$ cat config.mk
export PLATFORM = asap7
export DESIGN_NAME = ddfs_seq
export DESIGN_NICKNAME = d
export VERILOG_FILES = /design/src/rtl/ddfs_pkg.sv /design/src/rtl/ddfs_seq_tick_gen.sv /design/src/rtl/ddfs_seq.sv
export SDC_FILE = /design/constraint.sdc
export NUM_CORES = 1
export LEC_CHECK = 0
export BUFFER_PORTS_ARGS = -buffer_cell BUFx2_ASAP7_75t_R
export CAP_MARGIN = 20
export CORE_UTILIZATION = 33
export CORNER = BC
export DETAILED_ROUTE_END_ITERATION = 7
export REMOVE_ABC_BUFFERS = 1
export SETUP_SLACK_MARGIN = 10.0
export SKIP_LAST_GASP = 1
export SYNTH_ARGS = -nofsm -noshare
export SYNTH_HDL_FRONTEND = slang
export SYNTH_SLANG_ARGS = --single-unit
$ cat constraint.sdc
# times in ps, capacitances in fF
create_clock -name clk -period 410 [get_ports clk]
set_input_delay 0 -clock clk [delete_from_list [all_inputs] [get_ports clk]]
set_output_delay 0 -clock clk [all_outputs]
set_load 0.5 [all_outputs]
$ cat src/rtl/ddfs_pkg.sv
// Shared types and constants for the DDFS note sequencer and its DDFS consumer.
package ddfs_pkg;

  localparam int PHASE_WIDTH = 30;
  localparam int ENV_WIDTH   = 16;
  localparam int DUR_WIDTH   = 16;
  localparam int NOTE_AW     = 4;
  localparam int NOTE_DEPTH  = 16;

  localparam logic [ENV_WIDTH-1:0] ENV_ONE = 16'h4000;

  typedef struct packed {
    logic [PHASE_WIDTH-1:0] fccw;
    logic [DUR_WIDTH-1:0]   dur;
  } note_t;

  typedef enum logic [2:0] {
    IDLE    = 3'd0,
    LOAD    = 3'd1,
    ATTACK  = 3'd2,
    SUSTAIN = 3'd3,
    RELEASE = 3'd4
  } seq_state_t;

  // Index of the last note in a pass; a length of 0 plays one note, lengths above 16 play all 16.
  function automatic logic [NOTE_AW-1:0] last_idx(input logic [4:0] len);
    if (len == 5'd0) return '0;
    if (len >= 5'd16) return '1;
    return len[NOTE_AW-1:0] - 4'd1;
  endfunction

endpackage

$ cat src/rtl/ddfs_seq_tick_gen.sv
// tick_gen: free-running mod-DIV divider producing a registered one-cycle tick.
// i_clr restarts the count so the first tick lands DIV+1 cycles after the clear.
module tick_gen #(
  parameter int DIV = 100000
) (
  input  logic clk,
  input  logic reset_n,
  input  logic i_clr,
  output logic o_tick
);

  localparam int CW = (DIV > 1) ? $clog2(DIV) : 1;

  logic [CW-1:0] r_cnt;
  logic          r_tick;
  logic          w_wrap;

  assign w_wrap = (r_cnt == CW'(DIV - 1));
  assign o_tick = r_tick;

  always_ff @(posedge clk or negedge reset_n) begin
    if (!reset_n) begin
      r_cnt  <= '0;
      r_tick <= 1'b0;
    end else if (i_clr) begin
      r_cnt  <= '0;
      r_tick <= 1'b0;
    end else begin
      r_cnt  <= w_wrap ? '0 : r_cnt + 1'b1;
      r_tick <= w_wrap;
    end
  end

endmodule

$ cat src/rtl/ddfs_seq.sv
// ddfs_seq: plays a 16-entry note table into a DDFS as fccw plus an attack/sustain/release envelope.
// Define DDFS_SEQ_LOOP_EN to honour the loop input; without it the sequence ends after one pass.
module ddfs_seq
  import ddfs_pkg::*;
#(
  parameter int                   TICK_DIV = 100000,
  parameter logic [ENV_WIDTH-1:0] ATK_STEP = 16'h0400,
  parameter logic [ENV_WIDTH-1:0] REL_STEP = 16'h0200
) (
  input  logic                   clk,
  input  logic                   reset_n,
  input  logic                   wr_en,
  input  logic [NOTE_AW-1:0]     wr_addr,
  input  logic [PHASE_WIDTH-1:0] wr_fccw,
  input  logic [DUR_WIDTH-1:0]   wr_dur,
  input  logic [4:0]             seq_len,
  input  logic                   start,
  input  logic                   stop,
  input  logic                   loop,
  output logic [PHASE_WIDTH-1:0] fccw,
  output logic [ENV_WIDTH-1:0]   env,
  output logic                   busy,
  output logic [NOTE_AW-1:0]     note_idx,
  output logic                   done,
  output seq_state_t             dbg_state
);

  note_t                  r_table [NOTE_DEPTH];
  note_t                  r_rd;
  seq_state_t             r_state, w_state_nxt;
  logic [PHASE_WIDTH-1:0] r_fccw, w_fccw_nxt;
  logic [ENV_WIDTH-1:0]   r_env, w_env_nxt, w_env_up, w_env_dn;
  logic [ENV_WIDTH:0]     w_env_sum;
  logic [NOTE_AW-1:0]     r_note_idx, w_idx_nxt, w_last_idx;
  logic [DUR_WIDTH-1:0]   r_dur, w_dur_nxt, r_dur_cnt, w_dur_cnt_nxt, w_dur_inc;
  logic                   r_busy, r_done, w_done_nxt;
  logic                   r_stop_lat, w_stop_lat_nxt;
  logic                   w_go_idle, w_tick, w_tick_clr, w_loop;

`ifdef DDFS_SEQ_LOOP_EN
  assign w_loop = loop;
`else
  logic w_unused_loop;
  assign w_loop        = 1'b0;
  assign w_unused_loop = loop;
`endif

  tick_gen #(.DIV(TICK_DIV)) u_tick_gen (
    .clk     (clk),
    .reset_n (reset_n),
    .i_clr   (w_tick_clr),
    .o_tick  (w_tick)
  );

  // Table read is addressed by the next index so LOAD finds its entry already registered.
  always_ff @(posedge clk) begin
    if (wr_en) r_table[wr_addr] <= note_t'{fccw: wr_fccw, dur: wr_dur};
    r_rd <= r_table[w_idx_nxt];
  end

  assign w_env_sum  = {1'b0, r_env} + {1'b0, ATK_STEP};
  assign w_env_up   = (w_env_sum >= {1'b0, ENV_ONE}) ? ENV_ONE : w_env_sum[ENV_WIDTH-1:0];
  assign w_env_dn   = (r_env > REL_STEP) ? (r_env - REL_STEP) : '0;
  assign w_dur_inc  = r_dur_cnt + 16'd1;
  assign w_last_idx = last_idx(seq_len);

  always_comb begin
    w_state_nxt    = r_state;
    w_fccw_nxt     = r_fccw;
    w_env_nxt      = r_env;
    w_idx_nxt      = r_note_idx;
    w_dur_nxt      = r_dur;
    w_dur_cnt_nxt  = r_dur_cnt;
    w_stop_lat_nxt = r_stop_lat;
    w_done_nxt     = 1'b0;
    w_go_idle      = 1'b0;
    w_tick_clr     = 1'b0;

    case (r_state)
      IDLE: begin
        w_stop_lat_nxt = 1'b0;
        if (start && !stop) begin
          w_idx_nxt   = '0;
          w_state_nxt = LOAD;
        end
      end

      LOAD: begin
        w_tick_clr    = 1'b1;
        w_dur_cnt_nxt = '0;
        if (stop || (r_rd.dur == '0)) begin
          w_go_idle = 1'b1;
        end else begin
          w_fccw_nxt  = r_rd.fccw;
          w_env_nxt   = '0;
          w_dur_nxt   = r_rd.dur;
          w_state_nxt = ATTACK;
        end
      end

      ATTACK: begin
        if (stop) begin
          w_stop_lat_nxt = 1'b1;
          w_state_nxt    = RELEASE;
        end else if (w_tick) begin
          // Duration expiry wins over reaching full scale on the same tick.
          w_env_nxt     = w_env_up;
          w_dur_cnt_nxt = w_dur_inc;
          if (w_dur_inc == r_dur)       w_state_nxt = RELEASE;
          else if (w_env_up == ENV_ONE) w_state_nxt = SUSTAIN;
        end
      end

      SUSTAIN: begin
        if (stop) begin
          w_stop_lat_nxt = 1'b1;
          w_state_nxt    = RELEASE;
        end else if (w_tick) begin
          w_dur_cnt_nxt = w_dur_inc;
          if (w_dur_inc == r_dur) w_state_nxt = RELEASE;
        end
      end

      RELEASE: begin
        if (stop) w_stop_lat_nxt = 1'b1;
        if (r_env == '0) begin
          if (r_stop_lat || stop) begin
            w_go_idle = 1'b1;
          end else if (r_note_idx < w_last_idx) begin
            w_idx_nxt   = r_note_idx + 4'd1;
            w_state_nxt = LOAD;
          end else if (w_loop) begin
            w_idx_nxt   = '0;
            w_state_nxt = LOAD;
          end else begin
            w_go_idle = 1'b1;
          end
        end else if (w_tick) begin
          w_env_nxt = w_env_dn;
        end
      end

      default: w_go_idle = 1'b1;
    endcase

    if (w_go_idle) begin
      w_state_nxt    = IDLE;
      w_fccw_nxt     = '0;
      w_env_nxt      = '0;
      w_stop_lat_nxt = 1'b0;
      w_done_nxt     = 1'b1;
    end
  end

  always_ff @(posedge clk or negedge reset_n) begin
    if (!reset_n) begin
      r_state    <= IDLE;
      r_fccw     <= '0;
      r_env      <= '0;
      r_note_idx <= '0;
      r_dur      <= '0;
      r_dur_cnt  <= '0;
      r_stop_lat <= 1'b0;
      r_busy     <= 1'b0;
      r_done     <= 1'b0;
    end else begin
      r_state    <= w_state_nxt;
      r_fccw     <= w_fccw_nxt;
      r_env      <= w_env_nxt;
      r_note_idx <= w_idx_nxt;
      r_dur      <= w_dur_nxt;
      r_dur_cnt  <= w_dur_cnt_nxt;
      r_stop_lat <= w_stop_lat_nxt;
      r_busy     <= (w_state_nxt != IDLE);
      r_done     <= w_done_nxt;
    end
  end

  assign fccw      = r_fccw;
  assign env       = r_env;
  assign busy      = r_busy;
  assign note_idx  = r_note_idx;
  assign done      = r_done;
  assign dbg_state = r_state;

endmodule

==> impl_metrics.py, run 1 <==
metrics = {
    "die": {
        "placeableCoreArea_um2": 1760,
        "initial_core_util_pct": 33.2,
        "std_cell_rows": 155,
        "die_y_um": 44.1,
        "io_pins": 116,
        "chipWidth_um": 44.1,
        "die-area_um2": 1940,
    },
    "timing": {
        "setup_viol": 0,
        "timing.final.crit_share_pct": 95.3,
        "fin_crit_ps": 391,
        "rsz0062_at_grt": "false",
        "fmax_ghz": 2.56,
        "timing.final.max_slew_violations": 0,
        "fin_skew_ps": 10.2,
        "worst_pin_slew_ps": 249,
        "max_slew_margin_pct": 22.2,
        "hold_viol": 0,
    },
    "worst_setup_path": {
        "crit_type": "flip-flop to flip-flop",
        "start_kind": "flip-flop",
        "r2r_end": "r_rd[19]",
        "required_ps": 486,
        "cp_max_fo": 25,
        "r2r_cells": 12,
        "r2r_slack_ps": 19,
        "cp-startpoint": "note_idx[0]",
        "r2r-start": "note_idx[0]",
        "end_kind": "flip-flop",
        "crit_arrival_ps": 467,
    },
    "yosys": {
        "ys_seq_area_share_pct": 46.0,
        "synth.most_common_cell": "AO21x1",
        "syn-cell-area_um2": 584,
        "yosysWarnings": 1,
        "yosys-top-cells-count": "AO21x1, DFFHQNx1, NOR2x1, BUFx2, AND3x1",
        "synth_cells": 4215,
        "synth_area_leaders": "DFFHQNx1, AO21x1, NOR2x1",
        "synth_area_per_cell_um2": 0.138,
        "synth_area_leader_cell": "DFFHQNx1",
        "synth-async-reset-ratio_pct": 11.9,
        "ys_ff_latch": 888,
        "synth_cell_types": 36,
        "synth_top_flop_cell": "DFFHQNx1",
        "yosysTopAreaCellShare_pct": 39.1,
    },
    "cts": {
        "clock-sinks": 888,
        "clk_latency_ps": 83,
        "htreeDepth": 2,
        "cts_buffers": 48,
        "cts_root_buf": "BUFx8",
        "cts_tree": "done",
        "clkSlewWorstSetupHoldPaths_ps": 15,
        "clk_path_buf_depth": 3,
    },
    "grt": {
        "grt_max_degree": 118,
        "grt_usage_pct": 8.44,
        "grt-ovfl-total": 0,
        "grt_pass1_wl_mm": 20.9,
        "grt_pass1_vias": 35100,
    },
    "detailed_routing": {
        "drtIter0Drc": 877,
        "wl_per_cell_um": 2.83,
        "dr.pass1.iters": 4,
        "post_drt_via_cell_ratio": 8.01,
        "vias": 39900,
        "m2Wirelength_mm": 6.35,
        "wl_m3_mm": 6.44,
        "wl_m4_mm": 1.10,
        "routed_wl_mm": 14.1,
        "ant_nets": 0,
        "drc": 0,
    },
    "run_status": {
        "outcome": "complete, no violations",
    },
    "min_path": {
        "worstHoldEndpoint": "r_table[3][17]",
        "min-delay-start": "wr_fccw[1]",
        "holdPathStages": 7,
        "hold_path.class": "input pin to flip-flop",
    },
    "pwr": {
        "power_leakage_nw": 367,
        "p_total_mw": 11.2,
        "powerDensity_nw_per_um2": 17500,
        "ir_worst_vdd_uv": 6400,
    },
    "placement": {
        "dp_cells": 4533,
        "gp_congestion": 0.545,
        "io_buffers": 114,
        "hpwlAfterDp_mm": 7.88,
    },
    "final_layout": {
        "fillers": 7997,
        "antenna_cells": 0,
        "multi_input_area_um2": 283,
        "fin_nets": 4625,
        "area_growth_pct": 9.88,
        "drive_gt1_share_pct": 19.4,
        "final-seq-area_um2": 268,
        "postLayoutCoreUtil_pct": 36.5,
        "final_cells": 4989,
    },
    "job": {
        "maxCapViolations": 0,
    },
}
## how the worst max path moves through the flow
stage,to,cells past startpoint
2_1_floorplan,r_rd[0],10
3_3_place_gp,r_rd[19],12
3_5_place_dp,r_rd[18],12
4_1_cts,r_rd[32],12
5_1_grt,r_rd[18],12
6_report,r_rd[19],12
## layout by cell type (no fill, tap or decap), types with 6 or more instances in the layout
master and count:
OR3x1 71, AO22x1 48, OA211x2 54, BUFx16f 45, OR2x2 16, AND2x2 67, AND3x1 215, BUFx3 72
OAI21x1 155, BUFx6f 39, NAND2x1 73, INVx1 76, DFFHQNx1 782, NOR2x1 757, AOI21x1 161, AND5x1 8
AND2x4 9, AO21x1 902, XNOR2x2 21, BUFx24 7, AO221x1 94, DFFASRHQNx1 106, AOI211x1 123, OA21x2 18
BUFx8 6, XOR2x2 7, TIEHIx1 106, BUFx12 7, AND4x1 12, OR4x1 10, BUFx2 490
## area by class of cell
class,count,share of cell area (%)
multi-input cells,2846,44.1
flip-flops and latches,888,41.8
repair buffers,594,7.63
clock buffers,76,3.03
well taps,388,1.76
tie cells,106,0.723
inverters,79,0.575
clock inverters,11,0.316
repair inverters,1,0.0182
## critical path, stage by stage, from the launching register on
cell	delay, ps
DFFASRHQNx1	57
OR3x1	33
OR5x1	34
OA21x2	18
AND3x1	17
OR3x4	43
AND2x6	33
INVx13	20
BUFx6f	25
BUFx6f	23
AOI21x1	8
AO221x1	22
OA211x2	26
## metal layers
metal  vias up  global-route usage (%)  part of all wire, %
M4         160                    1.48                  7.8
M2       22700                    22.5                   45
M1       15200                       -                    -
M6           0                       0                    0
M7           -                       0                    0
M5           0                    1.16                  1.7
M3        1932                    16.1                   46
## through the flow
step	cell area [µm²]	TNS [ps]	setup slack, ps	hold WS (ps)
6_report	641	0	19.3	9.64
5_1_grt	641	0	12.5	3.20
4_1_cts	641	0	13.3	0.0540
3_5_place_dp	593	0	12.6	27.1
3_3_place_gp	593	0	16.5	27.8
2_1_floorplan	558	-42911	-907	-16.9
## state kept, by name, indices dropped and copies added (netlist names)
name	count
dbg_state	3
r_rd	46
fccw	30
note_idx	4
r_dur_cnt	16
r_dur	16
u_tick_gen.o_tick	1
r_stop_lat	1
busy	1
env	16
done	1
r_table	736
u_tick_gen.r_cnt	17
## timing repair
| item | in CTS | in global routing |
|---|---|---|
| endpoints found under the setup margin | 0 | 22 |
| hold endpoints to repair | 882 | 0 |
| resized for setup | 0 | 2 |
| hold buffers | 365 | 0 |
| setup buffers | 0 | 2 |
## cells by family after synthesis
logic type	count (synthesis)	synth area share, %
AOI/OAI and AO/OA	1561	28.5
and+or+nand+nor	1257	19.0
DFF	888	46.0
other	1	0.00749
buffers and inverters	480	5.77
xor gates and xnor gates	28	0.769
## power by group
part	total, mW	internal, mW	switching (mW)
Sequential	5.36	4.64	0.721
Combinational	3.30	1.82	1.47
Clock	2.58	1.36	1.22
Note: power is estimated with default switching activity, not from simulation.
==> run 2, diff against run 1 <==
- SETUP_SLACK_MARGIN: 10.0 -> 20.0
==> impl_metrics.py, run 2 (synthesized netlist as in run 1, its figures left out) <==
metrics = {
    "pwr": {
        "seq_power_share_pct": 47.7,
        "powerDensity_nw_per_um2": 17500,
        "swShare_pct": 30.4,
        "p_total_mw": 11.2,
        "power_leakage_nw": 368,
        "p_int_mw": 7.83,
        "pwr-share-comb_pct": 29.3,
        "pwr-share-clk_pct": 23.0,
        "ir_worst_vdd_uv": 6400,
        "p_switching_mw": 3.42,
    },
    "detailed_routing": {
        "drtIter0Drc": 890,
        "wl_per_cell_um": 2.83,
        "dr.pass1.iters": 6,
        "post_drt_via_cell_ratio": 8.02,
        "ant_nets": 0,
        "drc": 0,
        "routed_wl_mm": 14.1,
        "vias": 40000,
    },
    "min_path": {
        "min-delay-start": "wr_fccw[1]",
        "holdPathStages": 7,
        "worstHoldEndpoint": "r_table[3][17]",
        "hold_path.class": "input pin to flip-flop",
    },
    "worst_setup_path": {
        "end_kind": "flip-flop",
        "r2r_cells": 11,
        "cp_max_fo": 73,
        "r2r_slack_ps": 24,
        "start_kind": "flip-flop",
        "crit_type": "flip-flop to flip-flop",
        "path_cells": "BUFx3, AO21x1, AND4x1, AO221x1, NAND2x1, OR5x2, BUFx6f, AO21x1, OAI21x1, AO221x1, OA211x2",
        "cp_slowest_cell": "OR5x2",
        "crit_arrival_ps": 456,
        "r2r_end": "r_rd[38]",
        "critPathMaxStageDelay_ps": 53,
        "required_ps": 480,
        "r2r-start": "note_idx[2]",
    },
    "grt": {
        "grt-ovfl-total": 0,
        "grt_usage_pct": 8.45,
        "grt_max_degree": 118,
        "grt_pass1_vias": 35100,
        "grt_pass1_wl_mm": 20.9,
    },
    "placement": {
        "io_buffers": 114,
        "gp_congestion": 0.545,
        "hpwlAfterDp_mm": 7.88,
        "dp_slack_ps": 12.6,
    },
    "cts": {
        "cts_buffers": 48,
        "clk_path_buf_depth": 3,
        "cts_root_buf": "BUFx8",
        "cts_tree": "done",
        "clkSlewWorstSetupHoldPaths_ps": 16,
        "htreeDepth": 2,
        "clk_latency_ps": 83,
        "clock-sinks": 888,
    },
    "die": {
        "die-area_um2": 1940,
        "io_pins": 116,
        "die_y_um": 44.1,
        "initial_core_util_pct": 33.2,
        "chipWidth_um": 44.1,
        "std_cell_rows": 155,
        "placeableCoreArea_um2": 1760,
    },
    "final_layout": {
        "largest_reg_flops": 736,
        "multi_input_area_um2": 283,
        "antenna_cells": 0,
        "final-seq-area_um2": 268,
        "area_growth_pct": 9.91,
        "fin_nets": 4626,
        "fillers": 7999,
        "postLayoutCoreUtil_pct": 36.5,
        "drive_gt1_share_pct": 19.4,
        "layout_common_cells": "AO21x1, DFFHQNx1, NOR2x1",
        "top_register": "r_table",
        "final_common_cell": "AO21x1",
    },
    "timing": {
        "setup_viol": 0,
        "finalSetupTns_ps": 0,
        "timing.final.crit_share_pct": 94.1,
        "fin_skew_ps": 10.1,
        "timing.final.max_slew_violations": 0,
        "hold_slack_ps": 9.18,
        "fmax_ghz": 2.59,
        "max_slew_margin_pct": 22.7,
        "rsz0062_at_grt": "false",
        "setup_ws_ps": 24.2,
        "worst_pin_slew_ps": 247,
        "fin_crit_ps": 386,
        "hold_viol": 0,
    },
    "job": {
        "maxCapViolations": 0,
    },
    "run_status": {
        "outcome": "complete, no violations",
    },
}
-- run 2: changes by cell type in the layout (fill, tap and decap cells not counted), sizes merged --
cell / delta
BUF: +1
-- run 2: area by class of cell --
| cell class | instances | share of cell area (%) |
|---|---|---|
| Multi-Input combinational cell | 2846 | 44.1 |
| Sequential cell | 888 | 41.8 |
| Tap cell | 388 | 1.76 |
| Timing Repair Buffer | 595 | 7.65 |
| Clock inverter | 11 | 0.316 |
| Timing Repair inverter | 1 | 0.0182 |
| Inverter | 79 | 0.575 |
| Clock buffer | 76 | 3.03 |
| Tie cell | 106 | 0.723 |
-- run 2: per-stage QoR --
step / instances / instance area, µm²
2_1_floorplan: 3919 / 558
3_3_place_gp: 4533 / 593
3_5_place_dp: 4533 / 593
4_1_cts: 4987 / 641
5_1_grt: 4990 / 641
6_report: 4990 / 641
-- run 2: worst max path at each step --
stage	slack, ps	from	endpoint
3_3_place_gp	16	note_idx[0]	r_rd[19]
2_1_floorplan	-907	note_idx[1]	r_rd[0]
4_1_cts	28	note_idx[2]	r_rd[32]
5_1_grt	21	note_idx[2]	r_rd[18]
6_report	24	note_idx[2]	r_rd[38]
3_5_place_dp	13	note_idx[0]	r_rd[18]
-- run 2: per-layer routing --
metal	vias to the layer above	wire (µm)	GRT usage (%)
M6	0	0	0
M1	15200	-	-
M4	170	1130	1.48
M7	-	0	0
M5	0	235	1.16
M3	1956	6450	16.1
M2	22800	6320	22.5
-- run 2: power by group through the flow --
stage | logic [mW] | clock network (mW) | registers (mW)
6_report | 3.30 | 2.58 | 5.36
3_5_place_dp | 3.17 | 0 | 5.46
5_1_grt | 3.48 | 2.70 | 5.41
2_1_floorplan | 3.58 | 0 | 5.38
3_3_place_gp | 3.15 | 0 | 5.46
4_1_cts | 3.30 | 2.61 | 5.37
-- run 2: critical path: cells and delay by family (launching register included) --
family	cells	cell delay [ps]
and+or+nand+nor	3	88
buffers and inverters	2	44
DFF	1	50
AOI/OAI and AO/OA	6	125
-- run 2: timing repair --
action                                  4_1_cts  5_1_grt
setup buffers                                 1        2
endpoints found under the setup margin        8       17
gates resized for setup                       1        1
hold buffers                                365        0
hold endpoints to repair                    882        0
pin swaps                                     0       13
gates cloned                                  1        1
==> run 3, diff against run 2 <==
- CAP_MARGIN: 20 -> default
- CELL_PAD_IN_SITES_DETAIL_PLACEMENT: default -> 0
- CELL_PAD_IN_SITES_GLOBAL_PLACEMENT: default -> 1
- PLACE_DENSITY_LB_ADDON: default -> 0.1
==> impl_metrics.py, run 3 (synthesized netlist as in run 1, its figures left out) <==
metrics = {
    "run_status": {
        "outcome": "complete, no violations",
    },
    "detailed_routing": {
        "post_drt_via_cell_ratio": 8.00,
        "wl_per_cell_um": 3.16,
        "drtIter0Drc": 889,
        "dr.pass1.iters": 4,
        "vias": 40300,
        "drc": 0,
        "ant_nets": 0,
        "routed_wl_mm": 15.9,
    },
    "die": {
        "die-area_um2": 1940,
        "die_y_um": 44.1,
        "initial_core_util_pct": 33.2,
        "chipWidth_um": 44.1,
        "std_cell_rows": 155,
        "io_pins": 116,
        "placeableCoreArea_um2": 1760,
    },
    "cts": {
        "clk_path_buf_depth": 3,
        "clk_latency_ps": 84,
        "htreeDepth": 2,
        "clock-sinks": 888,
        "cts_buffers": 50,
        "clkSlewWorstSetupHoldPaths_ps": 19,
        "cts_tree": "done",
        "cts_root_buf": "BUFx8",
    },
    "grt": {
        "grt_pass1_vias": 35600,
        "grt_max_degree": 84,
        "grt_pass1_wl_mm": 22.7,
        "grt-ovfl-total": 0,
        "grt_usage_pct": 9.47,
    },
    "placement": {
        "io_buffers": 114,
        "dpl-instance-area_um2": 594,
        "hpwlAfterDp_mm": 8.67,
        "gp_congestion": 0.538,
    },
    "final_layout": {
        "antenna_cells": 0,
        "multi_input_area_um2": 283,
        "layout_common_cells": "AO21x1, DFFHQNx1, NOR2x1",
        "fin_nets": 4670,
        "final-seq-area_um2": 268,
        "postLayoutCoreUtil_pct": 36.7,
        "area_growth_pct": 10.7,
        "final_common_cell": "AO21x1",
        "largest_reg_flops": 736,
        "drive_gt1_share_pct": 20.2,
        "top_register": "r_table",
        "final_area_um2": 646,
        "fillers": 8500,
    },
    "worst_setup_path": {
        "crit_arrival_ps": 471,
        "path_cells": "AO21x1, AND4x1, AO221x1, NAND2x1, OR5x2, BUFx24, AND3x1, AOI21x1, AO221x1, OA211x2",
        "required_ps": 479,
        "cp_max_fo": 77,
        "critPathMaxStageDelay_ps": 64,
        "crit_top_cell": "AO221x1",
        "path_delay_family": "simple AND/OR/NAND/NOR gates",
        "path_buf_inv": 1,
        "end_kind": "flip-flop",
        "crit_type": "flip-flop to flip-flop",
        "cp_slowest_cell": "DFFASRHQNx1",
        "start_kind": "flip-flop",
    },
    "timing": {
        "hold_viol": 0,
        "fin_crit_ps": 402,
        "hold_slack_ps": 7.58,
        "timing.final.crit_share_pct": 98.1,
        "max_slew_margin_pct": 0.183,
        "fmax_ghz": 2.49,
        "setup_viol": 0,
        "timing.final.max_slew_violations": 0,
        "worst_pin_slew_ps": 319,
        "fin_skew_ps": 10.3,
        "rsz0062_at_grt": "false",
        "finalSetupTns_ps": 0,
    },
    "pwr": {
        "ir_worst_vdd_uv": 5490,
        "powerDensity_nw_per_um2": 17500,
        "power_leakage_nw": 374,
    },
    "min_path": {
        "hold_path.class": "input pin to flip-flop",
    },
    "job": {
        "maxCapViolations": 0,
    },
}
-- run 3: cell types whose count changed in the layout (fill, tap and decap cells not counted), moves of 2 or more --
cell        before  now
BUFx4f           4   10
BUFx6f          40   45
BUFx4            0    2
BUFx2          490  503
BUFx12f          0    6
BUFx16f         45   47
INVx4            1    3
BUFx3           72   86
CKINVDCx16       2    0
-- run 3: metrics by stage --
| stage | cells | setup slack [ps] | power (mW) |
|---|---|---|---|
| floorplan | 3919 | -907 | 8.97 |
| global placement | 4539 | 21.9 | 8.66 |
| detailed placement | 4539 | 21.7 | 8.66 |
| CTS | 5011 | 25.9 | 11.3 |
| global route | 5036 | 20.4 | 11.7 |
| finish | 5036 | 7.87 | 11.3 |
-- run 3: report_power, final --
group          internal [mW]  switching (mW)  leakage, nW
Clock                   1.37            1.22         20.1
Sequential              4.64           0.719          131
Combinational           1.86            1.50          223
Total                   7.88            3.45          374
-- run 3: repair_timing --
item | in CTS | in global routing
setup endpoints to repair | 0 | 29
hold endpoints to repair | 840 | 0
hold buffers | 381 | 0
setup buffers | 0 | 22
-- run 3: path summary, 6_finish.rpt --
kind                             start             end  slack (ps)  cells past startpoint
setup / recovery           note_idx[2]        r_rd[45]           8                     10
hold / removal             wr_fccw[21]  r_table[0][37]           8                      7
setup reg to reg           note_idx[2]        r_rd[45]           8                     10
hold reg to reg               r_rd[37]        fccw[21]          30                      1
max in group asynchronous      reset_n        r_dur[0]         320                      9
min in group asynchronous      reset_n    r_dur_cnt[7]          13                      8
-- run 3: area by class of cell --
cell class / count / area share (%)
clock buffers: 82 / 3.11
flip-flops and latches: 888 / 41.5
repair inverters: 2 / 0.0361
multi-input cells: 2846 / 43.8
repair buffers: 636 / 8.35
well taps: 388 / 1.75
clock inverters: 9 / 0.120
inverters: 79 / 0.571
tie cells: 106 / 0.718
-- run 3: worst min-delay path: stages --
cell and delay [ps]:
BUFx2 11, BUFx2 12, BUFx2 12, BUFx2 12
BUFx2 12, BUFx2 23, AO21x1 21
-- run 3: layer usage --
metal	vias to the layer above	routed length [µm]	track usage (%)
M4	150	736	1.34
M5	0	222	1.05
M3	1371	7410	18.6
M1	15300	-	-
M2	23500	7560	25.1
M7	-	0	0
M6	0	0	0
